$ cat src/rtl/lcd_timing_gen_if.sv
`default_nettype none
// ============================================================================
// Module   : lcd_timing_gen_if
// Purpose  : Bundles the pixel-advance enable and the registered LCD timing
//            outputs (DE, syncs, column/row, line/frame strobes) so that the
//            timing generator and the pixel renderer share one port.
// Ports    : i_en           pixel advance enable (renderer/system -> generator)
//            o_de           data enable, high on visible pixels
//            o_hsync        horizontal sync
//            o_vsync        vertical sync
//            o_col          visible column, COL_W bits
//            o_row          visible row, ROW_W bits
//            o_line_start   strobe on first active pixel of each line
//            o_frame_start  strobe on pixel (0,0) of each frame
// Modports : master = timing generator, slave = consumer of the timing
// Revision : 1.0  initial release
// ============================================================================
interface lcd_timing_gen_if #(
   parameter int COL_W = 9,
   parameter int ROW_W = 9
);
   logic             i_en;
   logic             o_de;
   logic             o_hsync;
   logic             o_vsync;
   logic [COL_W-1:0] o_col;
   logic [ROW_W-1:0] o_row;
   logic             o_line_start;
   logic             o_frame_start;

   modport master (
      input  i_en,
      output o_de, o_hsync, o_vsync, o_col, o_row, o_line_start, o_frame_start
   );

   modport slave (
      output i_en,
      input  o_de, o_hsync, o_vsync, o_col, o_row, o_line_start, o_frame_start
   );
endinterface
`default_nettype wire

$ cat src/rtl/lcd_timing_gen.sv
`default_nettype none
// ============================================================================
// Module   : lcd_timing_gen
// Purpose  : Parametrised DE/HSYNC/VSYNC timing generator for parallel RGB
//            LCD panels. Programmable porches, sync widths and polarities,
//            pixel-clock enable, line/frame strobes, all outputs registered.
// Ports    : i_clk   pixel clock
//            i_rst   synchronous reset, active-high
//            lcd     lcd_timing_gen_if.master (i_en in; o_de, o_hsync,
//                    o_vsync, o_col, o_row, o_line_start, o_frame_start out)
// Revision : 1.0  initial release
// ============================================================================
module lcd_timing_gen #(
   parameter int   H_ACTIVE = 480,
   parameter int   H_FP     = 2,
   parameter int   H_SYNC   = 41,
   parameter int   H_BP     = 2,
   parameter int   V_ACTIVE = 272,
   parameter int   V_FP     = 2,
   parameter int   V_SYNC   = 10,
   parameter int   V_BP     = 6,
   parameter logic HS_POL   = 1'b0,
   parameter logic VS_POL   = 1'b0,
   parameter int   COL_W    = 9,
   parameter int   ROW_W    = 9
) (
   input  logic                  i_clk,
   input  logic                  i_rst,
   lcd_timing_gen_if.master      lcd
);

   // State encoding: the numeric order is the traversal order, so a move to
   // a state with an equal or lower code means the sequence has wrapped.
   localparam logic [1:0] ST_SYNC   = 2'd0;
   localparam logic [1:0] ST_BP     = 2'd1;
   localparam logic [1:0] ST_ACTIVE = 2'd2;
   localparam logic [1:0] ST_FP     = 2'd3;

   // Next non-empty state after s. ACTIVE is never empty, so three skips
   // always suffice.
   function automatic logic [1:0] f_next(input logic [1:0] s, input logic [3:0] used);
      logic [1:0] n;
      n = s + 2'd1;
      for (int k = 0; k < 3; k++) begin
         if (!used[n]) n = n + 2'd1;
      end
      return n;
   endfunction

   // First non-empty state starting from SYNC (reset target).
   function automatic logic [1:0] f_first(input logic [3:0] used);
      logic [1:0] n;
      n = ST_SYNC;
      for (int k = 0; k < 3; k++) begin
         if (!used[n]) n = n + 2'd1;
      end
      return n;
   endfunction

   localparam int H_MAX_A = (H_ACTIVE > H_FP) ? H_ACTIVE : H_FP;
   localparam int H_MAX_B = (H_SYNC > H_BP) ? H_SYNC : H_BP;
   localparam int H_MAX   = (H_MAX_A > H_MAX_B) ? H_MAX_A : H_MAX_B;
   localparam int V_MAX_A = (V_ACTIVE > V_FP) ? V_ACTIVE : V_FP;
   localparam int V_MAX_B = (V_SYNC > V_BP) ? V_SYNC : V_BP;
   localparam int V_MAX   = (V_MAX_A > V_MAX_B) ? V_MAX_A : V_MAX_B;

   localparam int H_CNT_W = $clog2(H_MAX + 1);
   localparam int V_CNT_W = $clog2(V_MAX + 1);

   // Bit i set when state i has non-zero length.
   localparam logic [3:0] C_H_USED  = {(H_FP != 0), 1'b1, (H_BP != 0), (H_SYNC != 0)};
   localparam logic [3:0] C_V_USED  = {(V_FP != 0), 1'b1, (V_BP != 0), (V_SYNC != 0)};
   localparam logic [1:0] C_H_FIRST = f_first(C_H_USED);
   localparam logic [1:0] C_V_FIRST = f_first(C_V_USED);

   // Last in-state count of each state; empty states are never entered so
   // their value is irrelevant.
   localparam logic [H_CNT_W-1:0] C_H_LAST_SYNC = H_CNT_W'((H_SYNC > 0) ? H_SYNC - 1 : 0);
   localparam logic [H_CNT_W-1:0] C_H_LAST_BP   = H_CNT_W'((H_BP   > 0) ? H_BP   - 1 : 0);
   localparam logic [H_CNT_W-1:0] C_H_LAST_ACT  = H_CNT_W'(H_ACTIVE - 1);
   localparam logic [H_CNT_W-1:0] C_H_LAST_FP   = H_CNT_W'((H_FP   > 0) ? H_FP   - 1 : 0);
   localparam logic [V_CNT_W-1:0] C_V_LAST_SYNC = V_CNT_W'((V_SYNC > 0) ? V_SYNC - 1 : 0);
   localparam logic [V_CNT_W-1:0] C_V_LAST_BP   = V_CNT_W'((V_BP   > 0) ? V_BP   - 1 : 0);
   localparam logic [V_CNT_W-1:0] C_V_LAST_ACT  = V_CNT_W'(V_ACTIVE - 1);
   localparam logic [V_CNT_W-1:0] C_V_LAST_FP   = V_CNT_W'((V_FP   > 0) ? V_FP   - 1 : 0);
   localparam logic [H_CNT_W-1:0] C_H_ONE       = H_CNT_W'(1);
   localparam logic [V_CNT_W-1:0] C_V_ONE       = V_CNT_W'(1);

   // FSM state and counters
   logic [1:0]         h_state_q, h_state_d;
   logic [H_CNT_W-1:0] h_cnt_q,   h_cnt_d;
   logic [1:0]         v_state_q, v_state_d;
   logic [V_CNT_W-1:0] v_cnt_q,   v_cnt_d;

   // Registered outputs
   logic               de_q,    de_d;
   logic               hsync_q, hsync_d;
   logic               vsync_q, vsync_d;
   logic [COL_W-1:0]   col_q,   col_d;
   logic [ROW_W-1:0]   row_q,   row_d;
   logic               ls_q,    ls_d;
   logic               fs_q,    fs_d;

   logic               w_h_last, w_h_wrap, w_v_last;
   logic [1:0]         w_h_nxt,  w_v_nxt;
   logic               w_h_act,  w_v_act;

   // ------------------------------------------------------------------
   // State register (also holds the output registers)
   // ------------------------------------------------------------------
   always_ff @(posedge i_clk) begin
      if (i_rst) begin
         h_state_q <= C_H_FIRST;
         h_cnt_q   <= '0;
         v_state_q <= C_V_FIRST;
         v_cnt_q   <= '0;
         de_q      <= 1'b0;
         hsync_q   <= ~HS_POL;
         vsync_q   <= ~VS_POL;
         col_q     <= '0;
         row_q     <= '0;
         ls_q      <= 1'b0;
         fs_q      <= 1'b0;
      end else begin
         h_state_q <= h_state_d;
         h_cnt_q   <= h_cnt_d;
         v_state_q <= v_state_d;
         v_cnt_q   <= v_cnt_d;
         de_q      <= de_d;
         hsync_q   <= hsync_d;
         vsync_q   <= vsync_d;
         col_q     <= col_d;
         row_q     <= row_d;
         ls_q      <= ls_d;
         fs_q      <= fs_d;
      end
   end

   // ------------------------------------------------------------------
   // Next-state logic
   // ------------------------------------------------------------------
   always_comb begin
      w_h_last = 1'b0;
      case (h_state_q)
         ST_SYNC:   w_h_last = (h_cnt_q == C_H_LAST_SYNC);
         ST_BP:     w_h_last = (h_cnt_q == C_H_LAST_BP);
         ST_ACTIVE: w_h_last = (h_cnt_q == C_H_LAST_ACT);
         default:   w_h_last = (h_cnt_q == C_H_LAST_FP);
      endcase
      w_v_last = 1'b0;
      case (v_state_q)
         ST_SYNC:   w_v_last = (v_cnt_q == C_V_LAST_SYNC);
         ST_BP:     w_v_last = (v_cnt_q == C_V_LAST_BP);
         ST_ACTIVE: w_v_last = (v_cnt_q == C_V_LAST_ACT);
         default:   w_v_last = (v_cnt_q == C_V_LAST_FP);
      endcase

      w_h_nxt  = f_next(h_state_q, C_H_USED);
      w_v_nxt  = f_next(v_state_q, C_V_USED);
      // End of line: leaving the last non-empty state back towards SYNC.
      w_h_wrap = w_h_last && (w_h_nxt <= h_state_q);

      h_state_d = h_state_q;
      h_cnt_d   = h_cnt_q;
      v_state_d = v_state_q;
      v_cnt_d   = v_cnt_q;
      if (lcd.i_en) begin
         if (w_h_last) begin
            h_state_d = w_h_nxt;
            h_cnt_d   = '0;
         end else begin
            h_cnt_d   = h_cnt_q + C_H_ONE;
         end
         if (w_h_wrap) begin
            if (w_v_last) begin
               v_state_d = w_v_nxt;
               v_cnt_d   = '0;
            end else begin
               v_cnt_d   = v_cnt_q + C_V_ONE;
            end
         end
      end
   end

   // ------------------------------------------------------------------
   // Output logic (registered one clock later)
   // ------------------------------------------------------------------
   always_comb begin
      w_h_act = (h_state_q == ST_ACTIVE);
      w_v_act = (v_state_q == ST_ACTIVE);
      // Frozen timing: DE and strobes drop, everything else holds.
      de_d    = 1'b0;
      ls_d    = 1'b0;
      fs_d    = 1'b0;
      hsync_d = hsync_q;
      vsync_d = vsync_q;
      col_d   = col_q;
      row_d   = row_q;
      if (lcd.i_en) begin
         de_d    = w_h_act && w_v_act;
         ls_d    = de_d && (h_cnt_q == '0);
         fs_d    = ls_d && (v_cnt_q == '0);
         hsync_d = (h_state_q == ST_SYNC) ? HS_POL : ~HS_POL;
         vsync_d = (v_state_q == ST_SYNC) ? VS_POL : ~VS_POL;
         col_d   = de_d    ? COL_W'(h_cnt_q) : '0;
         row_d   = w_v_act ? ROW_W'(v_cnt_q) : '0;
      end
   end

   assign lcd.o_de          = de_q;
   assign lcd.o_hsync       = hsync_q;
   assign lcd.o_vsync       = vsync_q;
   assign lcd.o_col         = col_q;
   assign lcd.o_row         = row_q;
   assign lcd.o_line_start  = ls_q;
   assign lcd.o_frame_start = fs_q;

endmodule
`default_nettype wire

$ cat src/flat_wrapper.sv
// flat-port wrapper written by rule: the top's interface ports become plain ports
module lcd_timing_gen_flat 
#(
   parameter int   H_ACTIVE = 480,
   parameter int   H_FP     = 2,
   parameter int   H_SYNC   = 41,
   parameter int   H_BP     = 2,
   parameter int   V_ACTIVE = 272,
   parameter int   V_FP     = 2,
   parameter int   V_SYNC   = 10,
   parameter int   V_BP     = 6,
   parameter logic HS_POL   = 1'b0,
   parameter logic VS_POL   = 1'b0,
   parameter int   COL_W    = 9,
   parameter int   ROW_W    = 9
)
  (i_clk, i_rst, lcd_i_en, lcd_o_de, lcd_o_hsync, lcd_o_vsync, lcd_o_col, lcd_o_row, lcd_o_line_start, lcd_o_frame_start);
  lcd_timing_gen_if #(.COL_W(COL_W), .ROW_W(ROW_W)) lcd_i ();
  input  logic i_clk;
  input  logic i_rst;
  input wire logic [$bits(lcd_i.i_en)-1:0] lcd_i_en;
  output wire logic [$bits(lcd_i.o_de)-1:0] lcd_o_de;
  output wire logic [$bits(lcd_i.o_hsync)-1:0] lcd_o_hsync;
  output wire logic [$bits(lcd_i.o_vsync)-1:0] lcd_o_vsync;
  output wire logic [$bits(lcd_i.o_col)-1:0] lcd_o_col;
  output wire logic [$bits(lcd_i.o_row)-1:0] lcd_o_row;
  output wire logic [$bits(lcd_i.o_line_start)-1:0] lcd_o_line_start;
  output wire logic [$bits(lcd_i.o_frame_start)-1:0] lcd_o_frame_start;
  assign lcd_i.i_en = lcd_i_en;
  assign lcd_o_de = lcd_i.o_de;
  assign lcd_o_hsync = lcd_i.o_hsync;
  assign lcd_o_vsync = lcd_i.o_vsync;
  assign lcd_o_col = lcd_i.o_col;
  assign lcd_o_row = lcd_i.o_row;
  assign lcd_o_line_start = lcd_i.o_line_start;
  assign lcd_o_frame_start = lcd_i.o_frame_start;
  lcd_timing_gen #(.H_ACTIVE(H_ACTIVE), .H_FP(H_FP), .H_SYNC(H_SYNC), .H_BP(H_BP), .V_ACTIVE(V_ACTIVE), .V_FP(V_FP), .V_SYNC(V_SYNC), .V_BP(V_BP), .HS_POL(HS_POL), .VS_POL(VS_POL), .COL_W(COL_W), .ROW_W(ROW_W)) u_core (.i_clk(i_clk), .i_rst(i_rst), .lcd(lcd_i));
endmodule
$ cat config.mk
export PLATFORM = asap7
export DESIGN_NAME = lcd_timing_gen_flat
export DESIGN_NICKNAME = d
export VERILOG_FILES = /design/src/rtl/lcd_timing_gen_if.sv /design/src/rtl/lcd_timing_gen.sv /design/src/flat_wrapper.sv
export SDC_FILE = /design/constraint.sdc
export NUM_CORES = 1
export LEC_CHECK = 0
export BUFFER_PORTS_ARGS = -buffer_cell BUFx4_ASAP7_75t_R
export CORE_UTILIZATION = 25
export CORNER = WC
export DETAILED_ROUTE_END_ITERATION = 12
export SETUP_SLACK_MARGIN = 30.0
export SLEW_MARGIN = 20
export SYNTH_ARGS = -nofsm -noshare
export SYNTH_HDL_FRONTEND = slang
export SYNTH_SLANG_ARGS = --single-unit
$ cat constraint.sdc
# times in ps, capacitances in fF
create_clock -name i_clk -period 430 [get_ports i_clk]
set_input_delay 64.5 -clock i_clk [delete_from_list [all_inputs] [get_ports i_clk]]
set_output_delay 64.5 -clock i_clk [all_outputs]
set_load 0.5 [all_outputs]
==> results.json, run 1 <==
{
  "status": "completed",
  "fmax_mhz": 2410,
  "grt_util_m4_pct": 1.28,
  "syn_nets": 281,
  "synth_warnings": 1,
  "gp_routability_congestion": 0.553,
  "skew_ps": 5.50,
  "period_share_pct": 96.3,
  "routed_wl_um": 726,
  "wire_per_inst_um": 1.69,
  "fp.dieH_um": 13.8,
  "synth_simple_gate_area_share_pct": 33.9,
  "final_util_pct": 31.8,
  "rsz0062_at_grt": "yes",
  "final_area_sq_um": 43.5,
  "cts_buffers": 5,
  "criticalPathCategory": "flop to flop",
  "initial_core_util_pct": 25.7,
  "cts_tree": "built",
  "vias": 2642,
  "startpoint_type": "flop",
  "cpLargestDelayFamily": "simple AND/OR/NAND/NOR gates",
  "synth-compound-area-share_pct": 16.4,
  "tns_ps": 0,
  "globalRouteOverflowTotal": 0,
  "setup_violations": 0,
  "max_slew_margin_pct": 44.9,
  "drc": 0,
  "grt_first_pass_wirelength_um": 1170,
  "ys_async_sr_fraction_pct": 0,
  "hp-start": "i_rst",
  "postPlaceCellArea_sq_um": 40.9,
  "die_w_um": 13.8,
  "setup_ws_ps": 15.8,
  "p_leak_uw": 0.628,
  "layout_min_cycle_time_ps": 414,
  "worst-path-buf-inv": 0,
  "synth_cells": 278,
  "synth_comb_area_leader": "simple AND/OR/NAND/NOR gates",
  "synthFlopType": "DFFHQNx1",
  "hold_viol": 0,
  "vdd_drop_max_mv": 1.61,
  "clk_pin_slew_ps": 36,
  "fp-row-count": 43,
  "drive_above_1_share_pct": 39.1,
  "grtUsagem2_pct": 10.4,
  "place_ws_ps": 17.9,
  "use_m3_pct": 9.41,
  "yosys_register_bits": 45,
  "slowest_stage": "DFFHQNx2",
  "end_kind": "flop",
  "setup.worst_path.start": "u_core.v_state_q[0]",
  "ys_seq_area_share_pct": 37.4,
  "final_cells": 429,
  "cts_root_buf": "BUFx4",
  "multi_input_area_sq_um": 18.4,
  "worstPathArrival_ps": 496,
  "cp_max_fo": 7,
  "gr-max-usage-layer": "M2",
  "min-delay-path-class": "input pin to flop",
  "drt_first_pass_iters": 2,
  "clock_sinks": 45,
  "mostFrequentLayoutCell": "DFFHQNx1",
  "dp_cells": 404,
  "grt_pass1_vias": 2484,
  "clockBufferDepth": 2,
  "synth_cell_types": 40,
  "num-fill-cells": 656,
  "power_density_mw_per_mm2": 3930,
  "final_cell_mix": "44 x DFFHQNx1, 38 x BUFx2, 35 x INVx1, 35 x OR3x1, 30 x BUFx4",
  "maxSlewViolCount": 0,
  "dp_hpwl_um": 533,
  "drt.antenna.violating_nets": 0,
  "grt_start_max_net_pins": 22,
  "path_cells": "XOR2x2, NAND3x1, OR3x1, OR4x1, AND5x2",
  "synth_area_sq_um": 35.1,
  "clock_latency_ps": 83,
  "core-area_sq_um": 137,
  "ctsHtreeMaxLevel": 2,
  "syn_to_final_growth_pct": 23.9,
  "ios": 26,
  "synth_area_per_cell_sq_um": 0.126,
  "tightest_slew_ps": 176,
  "reg2reg_from": "u_core.v_state_q[0]",
  "antenna_cells": 0,
  "cts_hold_buf": 0,
  "drt-initial-drc-count": 38,
  "regArea_sq_um": 13.1,
  "port_buffers": 25,
  "fin_nets": 345,
  "synth-adder-area-share_pct": 0.374,
  "required_ps": 512,
  "drt-vias-per-instance": 6.16,
  "max-cap-violations": 0,
  "grt_use_total_pct": 4.69,
  "dieArea_sq_um": 192,
  "synthXorXnorAreaFrac_pct": 1.83,
  "cpPeakStageDelay_ps": 124
}
-- through the flow --
stage	hold slack [ps]	power (uW)
2_1_floorplan	63.3	110
3_3_place_gp	95.5	114
3_5_place_dp	94.6	114
4_1_cts	9.61	173
5_1_grt	38.8	176
6_report	42.0	171
-- area by class of cell --
class / instances / area share, %
clock buffer: 8 / 2.18
inverter: 38 / 3.96
multi-input combinational: 175 / 42.4
sequential: 45 / 30.2
tap: 86 / 5.77
timing repair buffer: 77 / 15.5
-- sequential cells by signal, indices dropped and copies added (netlist names) --
| name | flops |
|---|---|
| u_core.lcd.o_col | 9 |
| u_core.lcd.o_frame_start | 1 |
| u_core.lcd.o_hsync | 1 |
| u_core.v_state_q | 2 |
| u_core.v_cnt_q | 9 |
| u_core.lcd.o_row | 9 |
| u_core.lcd.o_de | 1 |
| u_core.lcd.o_vsync | 1 |
| u_core.lcd.o_line_start | 1 |
| u_core.h_cnt_q | 9 |
| u_core.h_state_q | 2 |
-- layer usage --
| metal | wire length [um] | up-vias | share of wire (%) |
|---|---|---|---|
| M6 | 0 | 0 | 0 |
| M7 | 0 | - | 0 |
| M4 | 42 | 24 | 5.8 |
| M2 | 301 | 1443 | 41 |
| M5 | 20 | 0 | 2.8 |
| M3 | 362 | 94 | 50 |
| M1 | - | 1081 | - |
-- report_power, final --
part / switching (uW) / internal (uW) / total, uW
combinational: 7.05 / 4.04 / 11.6
sequential: 0.393 / 97.7 / 98.2
clock: 30.5 / 30.6 / 61.2
-- what timing repair did --
item                       CTS  global route
resized for setup            4            12
setup endpoints to repair   21            26
pin swaps                    8            23
setup buffers               10             8
-- kinds of logic after synthesis --
group,Yosys count
AOI/OAI and AO/OA,50
xor gates and xnor gates,4
adders and majority gates,1
buffers and inverters,58
DFF,45
and+or+nand+nor,120
-- worst min-delay path, delay by kind of cell --
family | cells | cell delay [ps]
buffers and inverters | 2 | 62
and+or+nand+nor | 1 | 21
-- Yosys cell counts, types with 5 or more instances --
master,number,area (sq um)
NAND2x1,13,1.14
NOR2x1,18,1.57
OAI21x1,7,0.816
BUFx2,13,0.948
AND2x2,5,0.437
OR4x1,10,1.02
AND3x1,13,1.14
OR5x1,5,0.583
AO21x1,10,0.875
DFFHQNx1,45,13.1
AND4x1,5,0.510
INVx1,36,1.57
OR3x1,35,3.06
OA21x2,18,1.84
-- path summary, 6_finish.rpt --
check                                    endpoint  slack, ps  cells after the start
worst max-delay path            u_core.v_cnt_q[8]         16                      5
worst min-delay path              u_core.lcd.o_de         42                      3
worst max register to register  u_core.v_cnt_q[8]         16                      5
worst min register to register  u_core.v_cnt_q[6]         95                      1
Note: power is estimated with default switching activity, not from simulation.
==> run 2: changes to the inputs <==
Settings changed: BUFFER_PORTS_ARGS -buffer_cell BUFx4_ASAP7_75t_R to -buffer_cell BUFx2_ASAP7_75t_R, MAX_ROUTING_LAYER from default to M5.
Clock period 430 ps to 500 ps, I/O delays scaled along.
==> run 2 against run 1 <==
  * Final cell count down 8.4%
  * Routed wire length fell by 7.7%
  * Largest cell class unchanged
  * Hold slack got worse by 25 ps
  * Sequential share of layout area up 2.7 points
  * Count of clock-buffer cells in the layout down 1
  * Setup slack improved by 33 ps
  * Power is 9.5% lower
  * Via count decreased by 6.9%
  * Largest power group unchanged
  * Maximum frequency down 8.3%
  * First-iteration DRC count fell by 13%
  * Die area is the same
  * Global-route usage rose by 1.1 points
==> results.json, run 2 (synthesized netlist as in run 1, its figures left out) <==
{
  "min-delay-path-class": "input pin to flop",
  "setup.worst_path.start": "u_core.h_cnt_q[1]",
  "finalHoldWorstSlack_ps": 16.5,
  "routed_wl_um": 670,
  "initial_core_util_pct": 25.7,
  "cts_root_buf": "BUFx4",
  "rsz0062_at_grt": "no",
  "grt_pass1_vias": 2283,
  "drive_above_1_share_pct": 30.9,
  "power_density_mw_per_mm2": 3880,
  "num-fill-cells": 625,
  "ios": 26,
  "worst-path-buf-inv": 0,
  "required_ps": 583,
  "max-cap-violations": 0,
  "globalRouteOverflowTotal": 0,
  "drt_first_pass_iters": 3,
  "path_cells": "OR2x2, OR4x1, AO22x2, OR4x1, AND5x2",
  "clock_latency_ps": 84,
  "fp.dieH_um": 13.8,
  "hold_viol": 0,
  "period_share_pct": 90.3,
  "maxSlewViolCount": 0,
  "wire_per_inst_um": 1.70,
  "clk_pin_slew_ps": 41,
  "port_buffers": 25,
  "antenna_cells": 0,
  "drc": 0,
  "cts_buffers": 5,
  "slowest_stage": "DFFHQNx1",
  "skew_ps": 6.27,
  "max_slew_margin_pct": 43.3,
  "layout_min_cycle_time_ps": 451,
  "core-area_sq_um": 137,
  "clock_sinks": 45,
  "fin_nets": 309,
  "tns_ps": 0,
  "dp_hpwl_um": 493,
  "gp_routability_congestion": 0.567,
  "die_w_um": 13.8,
  "syn_to_final_growth_pct": 13.7,
  "cp_max_fo": 16,
  "drt-initial-drc-count": 33,
  "cts_hold_buf": 0,
  "status": "completed",
  "drt.antenna.violating_nets": 0,
  "fp-row-count": 43,
  "cts_resized": 0,
  "vias": 2459,
  "startpoint_type": "flop",
  "m2_length_um": 283,
  "cp_common_cell": "OR4x1",
  "setup_violations": 0,
  "criticalPathCategory": "flop to flop",
  "final_cell_mix": "45 x DFFHQNx1, 41 x BUFx2, 36 x INVx1",
  "ctsHtreeMaxLevel": 2,
  "routed-wl-m3_um": 317,
  "worstPathArrival_ps": 535,
  "vdd_drop_max_mv": 1.34,
  "route.m4.wl_um": 50,
  "reg2reg_from": "u_core.h_cnt_q[1]",
  "cpLargestDelayFamily": "simple AND/OR/NAND/NOR gates",
  "tightest_slew_ps": 181,
  "cts_setup_buffers": 0,
  "drt-vias-per-instance": 6.26,
  "end_kind": "flop",
  "mostFrequentLayoutCell": "DFFHQNx1",
  "dieArea_sq_um": 192,
  "cpPeakStageDelay_ps": 106,
  "hp-start": "i_rst",
  "clockBufferDepth": 2,
  "grt_use_total_pct": 5.75,
  "p_leak_uw": 0.514,
  "cts_tree": "built",
  "grt_start_max_net_pins": 22,
  "grt_first_pass_wirelength_um": 1100,
  "fmax_mhz": 2220
}
-- run 2: cell count changes in the layout (fill, tap and decap cells not counted) --
cell	change
BUFx4	-25
BUFx3	-11
BUFx2	+3
BUFx6f	-3
AO21x1	+1
AO21x2	-1
BUFx10	-1
BUFx24	+1
BUFx4f	-1
DFFHQNx1	+1
DFFHQNx2	-1
INVx1	+1
INVx2	-1
INVx3	+1
-- run 2: worst reg2reg max path: stages, from the launching register on --
cell,delay [ps]
DFFHQNx1,106
OR2x2,50
OR4x1,74
AO22x2,79
OR4x1,91
AND5x2,52
-- run 2: per-layer routing --
metal  part of all wire (%)  global-route usage, %  vias to the layer above
M7                        0                      -                        -
M2                       42                   9.86                     1320
M5                      2.7                   1.57                        0
M4                      7.5                   1.32                       17
M3                       47                   8.76                      113
M6                        0                      -                        0
M1                        -                      -                     1009
-- run 2: power breakdown --
| group | internal (uW) | leakage [uW] | switching [uW] |
|---|---|---|---|
| clock | 33.3 | 0.0211 | 28.2 |
| combinational | 2.57 | 0.378 | 5.57 |
| sequential | 83.9 | 0.115 | 0.498 |
| total | 120 | 0.514 | 34.3 |
-- run 2: stage by stage --
| step | area [sq um] | worst slack [ps] | util, % | cells | total power (uW) |
|---|---|---|---|---|---|
| 2_1_floorplan | 35.1 | 69.4 | - | 278 | 95.0 |
| 3_3_place_gp | 38.7 | 62.8 | 28.3 | 385 | 96.7 |
| 3_5_place_dp | 38.7 | 58.0 | 28.3 | 385 | 96.7 |
| 4_1_cts | 39.9 | 52.9 | 29.2 | 393 | 156 |
| 5_1_grt | 39.9 | 39.4 | 29.2 | 393 | 159 |
| 6_report | 39.9 | 48.5 | 29.2 | 393 | 155 |
-- run 2: final timing paths --
kind / endpoint / slack, ps / depth (start not counted)
hold / removal: u_core.lcd.o_de / 16 / 2
setup / recovery: u_core.v_cnt_q[8] / 49 / 5
hold reg to reg: u_core.v_cnt_q[6] / 95 / 1
setup reg to reg: u_core.v_cnt_q[8] / 49 / 5
-- run 2: area by class of cell --
class                   count  area (sq um)  area share (%)
repair buffers             41          2.99            7.50
clock inverters             1        0.0729           0.183
clock buffers               7          1.06            2.67
flip-flops and latches     45          13.1            32.9
inverters                  38          1.71            4.28
multi-input cells         175          18.4            46.2
well taps                  86          2.51            6.29
==> run 3: changes to the inputs <==
--- a/config.mk
+++ b/config.mk
@@ -10,2 +10,3 @@
 export CORNER = WC
+export CTS_CLUSTER_DIAMETER = 8
 export DETAILED_ROUTE_END_ITERATION = 12
==> constraint.sdc (replaced) <==
# times in ps, capacitances in fF
create_clock -name i_clk -period 500 [get_ports i_clk]
set_input_delay 50 -clock i_clk [delete_from_list [all_inputs] [get_ports i_clk]]
set_output_delay 50 -clock i_clk [all_outputs]
set_load 0.5 [all_outputs]
==> run 3 against run 2 <==
  * Setup slack better by 3.7 ps
  * Count of clock-buffer cells in the layout up 1
  * Hold slack improved by 1.8 ps
  * Critical path depth unchanged
  * Final cell count rose by 0.51%
  * Sequential share of layout area is 0.22 points higher
  * Non-clock buffer count increased by 2
  * Flip-flop and latch count did not move
  * Global-route usage increased by 0.082 points
  * Routed wire length increased by 1.3%
  * First-iteration DRC count up 3.0%
  * Die area unchanged
  * Largest power group unchanged
==> results.json, run 3 (synthesized netlist as in run 1, its figures left out) <==
{
  "status": "completed",
  "drt-initial-drc-count": 34,
  "cts_buffers": 5,
  "fp-row-count": 43,
  "setup_violations": 0,
  "grt_pass1_vias": 2319,
  "dieArea_sq_um": 192,
  "clock_sinks": 45,
  "hold_viol": 0,
  "grt_use_total_pct": 5.83,
  "power_density_mw_per_mm2": 3470,
  "r2r_slack_ps": 52,
  "max_slew_margin_pct": 44.6,
  "layout_min_cycle_time_ps": 448,
  "vdd_drop_max_mv": 0.910,
  "tns_ps": 0,
  "end_kind": "flop",
  "syn_to_final_growth_pct": 13.0,
  "fin_nets": 311,
  "die_w_um": 13.8,
  "period_share_pct": 89.6,
  "crit_path_end": "u_core.v_cnt_q[8]",
  "clockBufferDepth": 2,
  "mostFrequentLayoutCell": "BUFx2",
  "grt_start_max_net_pins": 22,
  "grt_first_pass_wirelength_um": 1120,
  "final_cell_mix": "46 x BUFx2, 45 x DFFHQNx1, 36 x INVx1",
  "use_m3_pct": 8.87,
  "max-cap-violations": 0,
  "drt_first_pass_iters": 3,
  "p_leak_uw": 0.507,
  "rsz0062_at_grt": "no",
  "drt-vias-per-instance": 6.31,
  "criticalPathCategory": "flop to flop",
  "final_area_sq_um": 39.6,
  "routed_wl_um": 679,
  "grtUsagem2_pct": 9.91,
  "wire_per_inst_um": 1.72,
  "cts_root_buf": "BUFx4",
  "antenna_cells": 0,
  "startpoint_type": "flop",
  "postPlaceCellArea_sq_um": 38.8,
  "required_ps": 582,
  "setup.worst_path.start": "u_core.h_cnt_q[1]",
  "dp_hpwl_um": 504,
  "ctsHtreeMaxLevel": 2,
  "rr_endpoint": "u_core.v_cnt_q[8]",
  "grt_util_m4_pct": 1.44,
  "drt.antenna.violating_nets": 0,
  "cts_tree": "built",
  "ff2ff_path_depth": 5,
  "vias": 2491,
  "gp_routability_congestion": 0.564,
  "gr-max-usage-layer": "M2",
  "skew_ps": 5.47,
  "clock_latency_ps": 83,
  "fp.dieH_um": 13.8,
  "core-area_sq_um": 137,
  "power_uw": 137,
  "clk_pin_slew_ps": 37,
  "cts_resized": 0,
  "tightest_slew_ps": 177,
  "port_buffers": 25,
  "fmax_mhz": 2230,
  "drive_above_1_share_pct": 31.4,
  "drc": 0,
  "reg2reg_from": "u_core.h_cnt_q[1]",
  "maxSlewViolCount": 0,
  "initial_core_util_pct": 25.7,
  "ios": 26,
  "num-fill-cells": 628,
  "worstPathArrival_ps": 529,
  "min-delay-path-class": "input pin to flop",
  "globalRouteOverflowTotal": 0,
  "cp_max_fo": 16
}
run 3: what timing repair did:
item | 4_1_cts | 5_1_grt
setup buffers | 0 | 0
hold endpoints to repair | 1 | 0
hold buffers | 1 | 0
run 3: how the worst min path moves through the flow:
| stage | start | end | slack, ps | cells after the start |
|---|---|---|---|---|
| after floorplan | i_rst | u_core.lcd.o_de | 49 | 1 |
| after global placement | i_rst | u_core.lcd.o_de | 88 | 2 |
| after detailed placement | i_rst | u_core.lcd.o_de | 89 | 2 |
| after CTS | i_rst | u_core.lcd.o_de | 17 | 3 |
| after global routing | i_rst | u_core.lcd.o_de | 15 | 3 |
| final | i_rst | u_core.lcd.o_de | 18 | 3 |
run 3: power breakdown:
part	switching [uW]	internal [uW]	total, uW
Clock	25.4	18.7	44.1
Combinational	5.66	2.64	8.68
Sequential	0.472	84.1	84.6
Total	31.5	105	137
run 3: layout make-up:
cell class                 count  area (sq um)  share of cell area, %
clock buffer                   8         0.729                   1.84
inverter                      38          1.71                   4.31
multi-input combinational    175          18.4                   46.5
sequential                    45          13.1                   33.1
tap                           86          2.51                   6.33
timing repair buffer          43          3.13                   7.91
run 3: per-layer routing:
layer	vias to the layer above	routed length (um)
M3	110	331
M6	0	0
M4	17	52
M2	1351	278
M5	0	17
M1	1013	-
M7	-	0
run 3: per-stage QoR:
step / worst slack (ps) / utilization, % / cells / hold slack (ps)
after detailed placement: 56.7 / 28.4 / 386 / 89.4
after global routing: 40.5 / 29.0 / 395 / 15.1
after global placement: 64.1 / 28.4 / 386 / 87.9
final: 52.2 / 29.0 / 395 / 18.3
after floorplan: 69.4 / - / 278 / 48.8
after CTS: 53.1 / 29.0 / 395 / 16.6
run 3: worst max-delay path: stages (launching register included):
cell and delay [ps]:
DFFHQNx1 104, OR2x2 49, OR4x1 74, AO22x2 79, OR4x1 89, AND5x2 51
